<file path="config.mk">
export PLATFORM = asap7
export DESIGN_NAME = alu_cond_writeback_stage
export DESIGN_NICKNAME = d
export VERILOG_FILES = /design/src/rtl/alu_cond_writeback_stage.sv
export SDC_FILE = /design/constraint.sdc
export NUM_CORES = 1
export LEC_CHECK = 0
export BUFFER_PORTS_ARGS = -buffer_cell BUFx2_ASAP7_75t_R
export CAP_MARGIN = 20
export CELL_PAD_IN_SITES_DETAIL_PLACEMENT = 1
export CELL_PAD_IN_SITES_GLOBAL_PLACEMENT = 1
export CORE_ASPECT_RATIO = 1.2
export CORE_MARGIN = 2
export CORE_UTILIZATION = 47
export CORNER = TC
export DETAILED_ROUTE_END_ITERATION = 6
export GPL_ROUTABILITY_DRIVEN = 0
export PLACE_DENSITY_LB_ADDON = 0.15
export SLEW_MARGIN = 15
export SYNTH_ARGS = -nofsm -noshare
export SYNTH_HDL_FRONTEND = slang
export SYNTH_SLANG_ARGS = --single-unit
export TNS_END_PERCENT = 1
</file>
<file path="constraint.sdc">
# times in ps, capacitances in fF
create_clock -name clk_i -period 335 [get_ports clk_i]
set_input_delay 33.5 -clock clk_i [delete_from_list [all_inputs] [get_ports clk_i]]
set_output_delay 33.5 -clock clk_i [all_outputs]
set_load 1 [all_outputs]
</file>
<file path="src/rtl/alu_cond_writeback_stage.sv">
// ALU writeback stage: evaluates the ARM condition against the committed NZCV
// register, optionally commits new flags, and queues results in a 2-entry skid buffer.
module alu_cond_writeback_stage #(
    parameter int BITS = 32
) (
    input  logic            clk_i,
    input  logic            rst_ni,
    input  logic            in_valid_i,
    output logic            in_ready_o,
    input  logic [BITS-1:0] result_i,
    input  logic [3:0]      flags_i,
    input  logic [3:0]      cond_i,
    input  logic            set_flags_i,
    input  logic            we_req_i,
    input  logic [3:0]      dst_i,
    output logic            out_valid_o,
    input  logic            out_ready_i,
    output logic [BITS-1:0] out_data_o,
    output logic [3:0]      out_dst_o,
    output logic            out_we_o,
    output logic [3:0]      nzcv_o
);
    localparam int DEPTH = 2;
    localparam int EW    = BITS + 5;

    logic [EW-1:0] mem_q [DEPTH];
    logic [EW-1:0] mem_d [DEPTH];
    logic [EW-1:0] head_q, head_d;
    logic [1:0]    count_q, count_d;
    logic          wr_ptr_q, wr_ptr_d;
    logic          rd_ptr_q, rd_ptr_d;
    logic [3:0]    nzcv_q, nzcv_d;
    logic          full, push, pop, pass;

    // Flag bit order: [0]=N [1]=Z [2]=C [3]=V. Odd codes invert their even partner.
    function automatic logic cond_pass(input logic [3:0] cond, input logic [3:0] f);
        logic n, z, c, v, base;
        n = f[0];
        z = f[1];
        c = f[2];
        v = f[3];
        case (cond[3:1])
            3'd0:    base = z;
            3'd1:    base = c;
            3'd2:    base = n;
            3'd3:    base = v;
            3'd4:    base = c & ~z;
            3'd5:    base = (n == v);
            3'd6:    base = ~z & (n == v);
            default: base = 1'b1;
        endcase
        return (cond == 4'hF) ? 1'b0 : (base ^ cond[0]);
    endfunction

    always_comb begin
        full     = (count_q == 2'(DEPTH));
        push     = in_valid_i & ~full;
        pop      = (count_q != 2'd0) & out_ready_i;
        pass     = cond_pass(cond_i, nzcv_q);
        mem_d    = mem_q;
        wr_ptr_d = wr_ptr_q ^ push;
        rd_ptr_d = rd_ptr_q ^ pop;
        count_d  = count_q;
        nzcv_d   = nzcv_q;
        head_d   = head_q;
        if (push) begin
            mem_d[wr_ptr_q] = {result_i, dst_i, we_req_i & pass};
        end
        case ({push, pop})
            2'b10:   count_d = count_q + 2'd1;
            2'b01:   count_d = count_q - 2'd1;
            default: count_d = count_q;
        endcase
        if (push && pass && set_flags_i) begin
            nzcv_d = flags_i;
        end
        // Output word is re-registered so OUT_* hold their last value once empty.
        if (count_d != 2'd0) begin
            head_d = mem_d[rd_ptr_d];
        end
    end

    always_ff @(posedge clk_i or negedge rst_ni) begin
        if (!rst_ni) begin
            for (int i = 0; i < DEPTH; i++) begin
                mem_q[i] <= '0;
            end
            head_q   <= '0;
            count_q  <= 2'd0;
            wr_ptr_q <= 1'b0;
            rd_ptr_q <= 1'b0;
            nzcv_q   <= 4'b0000;
        end else begin
            mem_q    <= mem_d;
            head_q   <= head_d;
            count_q  <= count_d;
            wr_ptr_q <= wr_ptr_d;
            rd_ptr_q <= rd_ptr_d;
            nzcv_q   <= nzcv_d;
        end
    end

    assign in_ready_o  = (count_q != 2'(DEPTH));
    assign out_valid_o = (count_q != 2'd0);
    assign out_data_o  = head_q[EW-1:5];
    assign out_dst_o   = head_q[4:1];
    assign out_we_o    = head_q[0];
    assign nzcv_o      = nzcv_q;

endmodule

</file>
==> results of run 1 <==
-- state kept, by name, indices dropped and copies added (netlist names) --
| register | count |
|---|---|
| count_q | 2 |
| head_q | 37 |
| mem_q | 74 |
| nzcv_o | 4 |
| rd_ptr_q | 1 |
| wr_ptr_q | 1 |
-- where the power goes --
group / switching, W / leakage (nW) / internal, W / total (W)
clock network: 0.000184 / 7.18 / 0.000271 / 0.000456
logic: 0.000480 / 44.0 / 0.000591 / 0.00107
registers: 0.000119 / 21.9 / 0.000743 / 0.000862
total: 0.000784 / 73.1 / 0.00161 / 0.00239
-- cell families (layout without fill, tap and decap cells) --
family	Yosys count	in the layout	share of synthesized area [%]
and+or+nand+nor	134	134	14.0
AOI/OAI and AO/OA	206	206	25.5
xor gates and xnor gates	3	3	0.576
DFF	119	119	52.4
other	1	119	0.0509
buffers and inverters	87	279	7.41
-- per-layer routing --
metal	track usage, %	vias to the layer above
M1	-	2319
M4	3.34	67
M3	16.1	337
M5	2.10	0
M2	15.7	3553
M6	0	0
M7	0	-
-- layout make-up --
class	instances	area, µm²	share of cell area, %
clock inverters	9	0.787	0.713
clock buffers	23	4.27	3.87
tie cells	119	5.21	4.72
well taps	108	3.15	2.85
multi-input cells	343	34.5	31.2
flip-flops and latches	119	45.1	40.9
inverters	49	2.20	1.99
repair buffers	198	15.2	13.7
-- worst max-delay path by stage --
| stage | from | end | slack, ps | cells past startpoint |
|---|---|---|---|---|
| 2_1_floorplan | count_q[1]$_DFF_PN0_ | head_q[0]$_DFFE_PN0P_ | 39 | 8 |
| 3_3_place_gp | count_q[1]$_DFF_PN0_ | head_q[13]$_DFFE_PN0P_ | 18 | 7 |
| 3_5_place_dp | count_q[1]$_DFF_PN0_ | head_q[15]$_DFFE_PN0P_ | 14 | 7 |
| 4_1_cts | count_q[1]$_DFF_PN0_ | head_q[5]$_DFFE_PN0P_ | 5 | 7 |
| 5_1_grt | count_q[1]$_DFF_PN0_ | head_q[18]$_DFFE_PN0P_ | 12 | 7 |
| 6_report | count_q[1]$_DFF_PN0_ | head_q[18]$_DFFE_PN0P_ | 15 | 7 |
-- layout by cell type (no fill, tap or decap), types with 3 or more instances in the layout --
| cell | netlist | routed |
|---|---|---|
| AO211x2 | 6 | 6 |
| OA211x2 | 40 | 40 |
| INVx1 | 47 | 47 |
| BUFx2 | 23 | 185 |
| OA21x2 | 77 | 77 |
| AND3x1 | 4 | 4 |
| NAND2x1 | 77 | 77 |
| NOR2x1 | 39 | 39 |
| OR2x2 | 3 | 3 |
| BUFx3 | 3 | 8 |
| AO21x2 | 30 | 30 |
| BUFx10 | 0 | 20 |
| INVx3 | 1 | 6 |
| DFFASRHQNx1 | 119 | 119 |
| OAI21x1 | 3 | 3 |
| INVx5 | 0 | 4 |
| AO21x1 | 46 | 46 |
| BUFx6f | 4 | 5 |
| TIEHIx1 | 1 | 119 |
-- metrics by stage --
step,util [%],cells,total power [W],hold WS [ps]
6_report,61.8,968,0.00239,4.52
5_1_grt,61.8,968,0.00247,1.99
4_1_cts,61.7,966,0.00240,0.627
3_5_place_dp,55.2,844,0.00192,47.4
3_3_place_gp,55.2,844,0.00190,48.2
2_1_floorplan,-,668,0.00176,12.3
-- synth_stat cells (all sizes together) (2+ instances only) --
| master | number |
|---|---|
| AND2 | 2 |
| AND3 | 4 |
| AO21 | 76 |
| AO211 | 6 |
| AOI211 | 2 |
| BUF | 38 |
| DFFASRHQN | 119 |
| INV | 49 |
| NAND2 | 79 |
| NOR2 | 39 |
| OA21 | 77 |
| OA211 | 40 |
| OAI21 | 3 |
| OR2 | 3 |
| OR3 | 2 |
| XNOR2 | 3 |
-- critical path: stages, from the launching register on --
cell         delay [ps]
DFFASRHQNx1          84
INVx3                25
AO211x2              37
BUFx10               34
NAND2x1              20
OA211x2              40
AO21x1               23
AO21x2               23
-- what timing repair did --
| action | 4_1_cts | 5_1_grt |
|---|---|---|
| hold endpoints to repair | 108 | 5 |
| resized for setup | 0 | 1 |
| endpoints found under the setup margin | 0 | 4 |
| hold buffers | 90 | 2 |
| setup buffers | 0 | 0 |
==> out/results.ini, run 1 <==
[status]
status=finished, final reports clean

[synthesis]
synth_cells=550
synth_flop_cell=DFFASRHQNx1
yosys_register_bits=119
synthArstFlopShare_pct=100
yosysTopAreaCell=DFFASRHQNx1
synth_top_area_share_pct=52.4
avgSynthCellArea_um2=0.156
synth_seq_area_share_pct=52.4
netlist-cell-type-count=34
synth_area_leaders=DFFASRHQNx1, OA21x2, NAND2x1
synth_area_um2=86.0
yosys_warnings=1

[global_routing]
grt_pass1_wl_um=3110
grt_max_degree=60
grt_pass1_vias=6217
grt_use_total_pct=7.64
grt_overflow=0

[route]
detail_route.wl_per_cell_um=2.00
drt_iter0_drc=170
first_pass_iters=4
via_per_inst=6.48
wl_m2_um=673
drt_wl_total_um=1930
vias=6276
dr_wl_m4_um=196
drcViolationCount=0
wl_m3_um=1010
final_antenna_net_count=0
dr.max_layer_used=M5

[clock_tree]
clock_latency_ps=84
cts_max_path_buffers=2
cts.sinks=119
clk_pin_slew_ps=14
cts_tree=done
ctsHtreeMaxLevel=4
cts-root-buf=BUFx4
numCtsBuffers=17

[sta]
finalCritPeriodShare_pct=95.6
worst_slack_ps=14.9
slew_violations=0
rsz0062_at_grt=no
fin_crit_ps=320
worst_slew_pin_slew_ps=142
maxSlewHeadroom_pct=55.6
finalHoldViolCount=0
tns_ps=0
finalSetupViolCount=0
fmax_mhz=3120
fin_worst_skew_ps=6.25

[critical_path]
r2r_end=head_q[18]$_DFFE_PN0P_
cp-end-kind=flip-flop
reg2reg_depth=7
rrSetupSlack_ps=15
crit_type=reg2reg
cp.required_ps=409
start_kind=flip-flop
cp.arrival_ps=394
cp_max_fo=56
rr_startpoint=count_q[1]$_DFF_PN0_

[floorplan]
die_h_um=18.8
ios=93
die_w_um=16.3
start_util_pct=48.1
core_um2=179
dieArea_um2=308
core.rowCount=54

[placed_design]
place_hpwl_um=1250
pre_cts_ws_ps=14.3
placed_area_um2=98.6
port_buffers=92

[cells_and_area]
num_antenna_cells=0
drive_gt1_share_pct=45.9
design_area_um2=110
fillerInstances=1341
area_growth_pct=28.3
layout.nets=897

[worst_hold_path]
holdPathEnd=mem_q[0]$_DFF_PN0_
hp-class=in2reg
min_path_cells=4
hold_start=cond_i[0]

[pwr]
ir_drop_mv=5.31
power_leakage_nw=73.1
p_per_area_nw_per_um2=21600

[flow_run]
maxCapViolCount=0

No activity file was read; power rests on OpenSTA's default activity.
==> inputs of run 2 (changes only) <==
--- a/config.mk
+++ b/config.mk
@@ -7,11 +7,9 @@
 export LEC_CHECK = 0
 export BUFFER_PORTS_ARGS = -buffer_cell BUFx2_ASAP7_75t_R
 export CAP_MARGIN = 20
-export CELL_PAD_IN_SITES_DETAIL_PLACEMENT = 1
-export CELL_PAD_IN_SITES_GLOBAL_PLACEMENT = 1
 export CORE_ASPECT_RATIO = 1.2
 export CORE_MARGIN = 2
-export CORE_UTILIZATION = 47
+export CORE_UTILIZATION = 58
 export CORNER = TC
 export DETAILED_ROUTE_END_ITERATION = 6
 export GPL_ROUTABILITY_DRIVEN = 0
==> run 2 against run 1 <==
  * Utilization increased by 15 points
  * Sequential share of layout area increased by 0.054 points
  * Via count decreased by 0.96%
  * Final area decreased by 0.13%
  * Clock skew decreased by 1.7 ps
  * Count of clock-buffer cells in the layout increased by 5
  * Global-route usage increased by 0.68 points
  * Critical path type unchanged
  * Largest power group unchanged
  * Highest routed layer unchanged
==> out/results.ini, run 2 (synthesis gave the netlist of run 1 again) <==
[placed_design]
port_buffers=92
numPlacedInstances=834
place_hpwl_um=1160
pre_cts_ws_ps=20.4

[cells_and_area]
num_antenna_cells=0
area_growth_pct=28.2
drive_gt1_share_pct=45.6
final_cells=951
multi_input_area_um2=34.5
final_cell_mix=BUFx2, DFFASRHQNx1, TIEHIx1
final_common_cell=BUFx2
seq_area_um2=45.1
largest_reg_flops=74
fillerInstances=673
final_core_util_pct=77.2
layout.nets=892
top_register=mem_q

[critical_path]
rr_startpoint=count_q[1]$_DFF_PN0_
crit_type=reg2reg
start_kind=flip-flop
rrSetupSlack_ps=11
cp.required_ps=397
reg2reg_depth=7
cp-end-kind=flip-flop
cp.arrival_ps=386
r2r_end=head_q[12]$_DFFE_PN0P_
cp_max_fo=22

[pwr]
ir_drop_mv=11.3
power_leakage_nw=73.8
pwr-share-seq_pct=35.7
power_frac_comb_pct=44.5
clkPwrFrac_pct=19.8
p_per_area_nw_per_um2=22000
p_int_w=0.00166
p_sw_w=0.000766
swShare_pct=31.6

[sta]
finalHoldViolCount=0
fin_worst_skew_ps=4.53
finalCritPeriodShare_pct=96.7
worst_slack_ps=11.2
fmax_mhz=3090
fin_crit_ps=324
worst_slew_pin_slew_ps=109
slew_violations=0
maxSlewHeadroom_pct=66.1
finalSetupViolCount=0
tns_ps=0
rsz0062_at_grt=no

[route]
via_per_inst=6.54
wl_m2_um=605
wl_m3_um=911
drt_iter0_drc=195
final_antenna_net_count=0
detail_route.wl_per_cell_um=1.87
drcViolationCount=0
first_pass_iters=3
vias=6216
drt_wl_total_um=1780
dr_wl_m4_um=195

[global_routing]
grt_pass1_vias=5847
grt_use_total_pct=8.31
grt_max_degree=56
grt_overflow=0
grt_pass1_wl_um=2900

[clock_tree]
numCtsBuffers=17
ctsHtreeMaxLevel=4
clock_latency_ps=81
cts-root-buf=BUFx4
cts_max_path_buffers=2
cts_tree=done
clk_pin_slew_ps=14
cts.sinks=119

[floorplan]
core.rowCount=48
ios=93
dieArea_um2=262
die_w_um=15.1
die_h_um=17.3
start_util_pct=60.2
core_um2=143

[worst_hold_path]
hold_start=flags_i[2]
min_path_cells=4
hp-class=in2reg
holdPathEnd=nzcv_o[2]$_DFFE_PN0P_

[flow_run]
maxCapViolCount=0

[status]
status=finished, final reports clean

run 2: cell types whose count changed in the layout (fill, tap and decap cells not counted), sizes merged:
cell,delta
INV,-5
run 2: layout make-up:
cell class	count	area share, %
clock inverters	4	0.278
tie cells	119	4.72
well taps	96	2.54
multi-input cells	343	31.3
flip-flops and latches	119	40.9
inverters	49	1.98
repair buffers	193	13.6
clock buffers	28	4.66
run 2: power groups by stage:
| stage | registers, W | clock network (W) | logic (W) |
|---|---|---|---|
| floorplan | 0.000856 | 0 | 0.000907 |
| global placement | 0.000869 | 0 | 0.00104 |
| detailed placement | 0.000871 | 0 | 0.00105 |
| CTS | 0.000864 | 0.000483 | 0.00108 |
| global route | 0.000874 | 0.000498 | 0.00113 |
| finish | 0.000864 | 0.000480 | 0.00108 |
run 2: worst max-delay path by stage:
stage	start	end	slack, ps
5_1_grt	count_q[1]$_DFF_PN0_	head_q[27]$_DFFE_PN0P_	4
2_1_floorplan	count_q[1]$_DFF_PN0_	head_q[0]$_DFFE_PN0P_	39
4_1_cts	count_q[0]$_DFF_PN0_	head_q[12]$_DFFE_PN0P_	17
6_report	count_q[1]$_DFF_PN0_	head_q[12]$_DFFE_PN0P_	11
3_3_place_gp	count_q[0]$_DFF_PN0_	head_q[13]$_DFFE_PN0P_	25
3_5_place_dp	count_q[0]$_DFF_PN0_	head_q[12]$_DFFE_PN0P_	20
run 2: repair_timing:
| action | in CTS | in global routing |
|---|---|---|
| endpoints found under the setup margin | 0 | 0 |
| setup buffers | 0 | 0 |
| hold buffers | 85 | 0 |
| hold endpoints to repair | 102 | 0 |
| resized for setup | 0 | 0 |
run 2: metal layers:
layer,up-vias,GRT usage (%),share of wire [%]
M7,-,0,0
M6,0,0,0
M2,3436,17.8,34
M5,0,2.45,3.7
M4,71,3.32,11
M3,399,17.0,51
M1,2310,-,-
run 2: through the flow:
step | hold WS [ps] | instance area (µm²) | power, W
final | 3.99 | 110 | 0.00242
after floorplan | 12.3 | 91.2 | 0.00176
after global placement | 44.2 | 98.6 | 0.00191
after detailed placement | 45.0 | 98.6 | 0.00193
after CTS | 1.14 | 110 | 0.00243
after global routing | 0.0289 | 110 | 0.00250
run 2: critical path, stage by stage (launching register included):
cell and delay, ps:
DFFASRHQNx1 83, INVx3 22, AND3x1 23, AO221x1 33
OR3x2 58, BUFx6f 39, NOR2x1 16, AO21x2 19
==> inputs of run 3 (changes only) <==
--- a/config.mk
+++ b/config.mk
@@ -13,6 +13,7 @@
 export CORNER = TC
 export DETAILED_ROUTE_END_ITERATION = 6
 export GPL_ROUTABILITY_DRIVEN = 0
+export HOLD_SLACK_MARGIN = 12.0
 export PLACE_DENSITY_LB_ADDON = 0.15
 export SLEW_MARGIN = 15
 export SYNTH_ARGS = -nofsm -noshare
==> run 3 against run 2 <==
  * Non-clock buffer count up 57
  * Combinational power increased by 5%
  * Utilization grew 2.9 points
  * Setup slack improved by 0.54 ps
==> out/results.ini, run 3 (synthesis gave the netlist of run 1 again) <==
[status]
status=finished, final reports clean

[clock_tree]
cts_tree=done
clk_pin_slew_ps=14
cts.sinks=119
cts-root-buf=BUFx4
postCtsSetupBuffers=0
numCtsBuffers=17
post_cts_resized=0
cts_max_path_buffers=2
clock_latency_ps=82
ctsHtreeMaxLevel=4

[sta]
tns_ps=0
finalHoldViolCount=0
fmax_mhz=3090
fin_crit_ps=323
finalSetupViolCount=0
rsz0062_at_grt=no
worst_slew_pin_slew_ps=116
finalCritPeriodShare_pct=96.5
maxSlewHeadroom_pct=63.7
fin_worst_skew_ps=4.64
slew_violations=0

[floorplan]
die_w_um=15.1
core_um2=143
start_util_pct=60.2
dieArea_um2=262
die_h_um=17.3
ios=93
core.rowCount=48

[pwr]
p_per_area_nw_per_um2=21700
power_frac_comb_pct=45.7
swShare_pct=31.6
ir_drop_mv=11.4
p_int_w=0.00170
finalPower_w=0.00248
power_leakage_nw=78.1
clkPwrFrac_pct=19.4
pwr-share-seq_pct=34.9
p_sw_w=0.000784

[cells_and_area]
final_cell_mix=BUFx2, DFFASRHQNx1, TIEHIx1
seq_area_um2=45.1
fillerInstances=628
design_area_um2=114
top_register=mem_q
final_common_cell=BUFx2
area_growth_pct=33.0
multi_input_area_um2=34.5
largest_reg_flops=74
drive_gt1_share_pct=49.0
num_antenna_cells=0
layout.nets=949

[global_routing]
grt_use_total_pct=8.59
grt_max_degree=56
grt_overflow=0
grt_pass1_wl_um=3000
grt_pass1_vias=6068

[route]
first_pass_iters=4
wl_m3_um=977
drt_iter0_drc=199
wl_m2_um=624
drcViolationCount=0
vias=6478
final_antenna_net_count=0
drt_wl_total_um=1870
dr_wl_m4_um=205
detail_route.wl_per_cell_um=1.86
via_per_inst=6.43

[critical_path]
start_kind=flip-flop
cp-end-kind=flip-flop
cp_max_fo=22
cp.arrival_ps=385
cp.required_ps=397
crit_type=reg2reg
rrSetupSlack_ps=12

[placed_design]
port_buffers=92
placed_area_um2=98.6
place_hpwl_um=1160

[worst_hold_path]
hp-class=in2reg

[flow_run]
maxCapViolCount=0

-- run 3: area by class of cell --
class | count | area share, %
Clock buffer | 28 | 4.49
Clock inverter | 4 | 0.268
Inverter | 49 | 1.91
Multi-Input combinational cell | 343 | 30.1
Sequential cell | 119 | 39.4
Tap cell | 96 | 2.45
Tie cell | 119 | 4.55
Timing Repair Buffer | 250 | 16.8
-- run 3: through the flow --
stage / hold slack (ps) / cells / setup slack, ps / utilization (%)
after floorplan: 12.3 / 668 / 39.2 / -
after global placement: 44.2 / 834 / 25.2 / 69.1
after detailed placement: 45.0 / 834 / 20.4 / 69.1
after CTS: 12.1 / 991 / 16.5 / 79.3
after global routing: 12.1 / 1008 / 3.89 / 80.1
final: 14.6 / 1008 / 11.7 / 80.1
-- run 3: worst paths after layout --
| path | from | cells after the start | endpoint |
|---|---|---|---|
| max | count_q[1]$_DFF_PN0_ | 7 | head_q[15]$_DFFE_PN0P_ |
| min | result_i[17] | 4 | mem_q[59]$_DFF_PN0_ |
| max reg2reg | count_q[1]$_DFF_PN0_ | 7 | head_q[15]$_DFFE_PN0P_ |
| min reg2reg | mem_q[53]$_DFF_PN0_ | 2 | mem_q[53]$_DFF_PN0_ |
| max in group asynchronous | rst_ni | 5 | mem_q[6]$_DFF_PN0_ |
| min in group asynchronous | rst_ni | 5 | mem_q[1]$_DFF_PN0_ |
-- run 3: routing by layer --
layer  part of all wire [%]  GRT usage [%]
M2                       33           18.1
M3                       52           18.0
M4                       11           3.39
M5                      3.4           2.42
M6                        0              0
M7                        0              0
-- run 3: power groups by stage --
stage | Combinational [W] | Clock [W] | Sequential, W
4_1_cts | 0.00113 | 0.000483 | 0.000864
5_1_grt | 0.00119 | 0.000497 | 0.000874
2_1_floorplan | 0.000907 | 0 | 0.000856
3_5_place_dp | 0.00105 | 0 | 0.000871
3_3_place_gp | 0.00104 | 0 | 0.000869
6_report | 0.00113 | 0.000481 | 0.000864
-- run 3: critical path: stages (launching register included) --
cell and delay (ps):
DFFASRHQNx1 83, INVx3 22, AND3x1 23, AO221x1 33
OR3x2 58, BUFx6f 39, NOR2x1 17, AO21x2 19
-- run 3: what timing repair did --
item                                    in CTS  in global routing
endpoints found under the setup margin       0                  0
hold buffers                               125                 17
endpoints found under the hold margin      103                 20
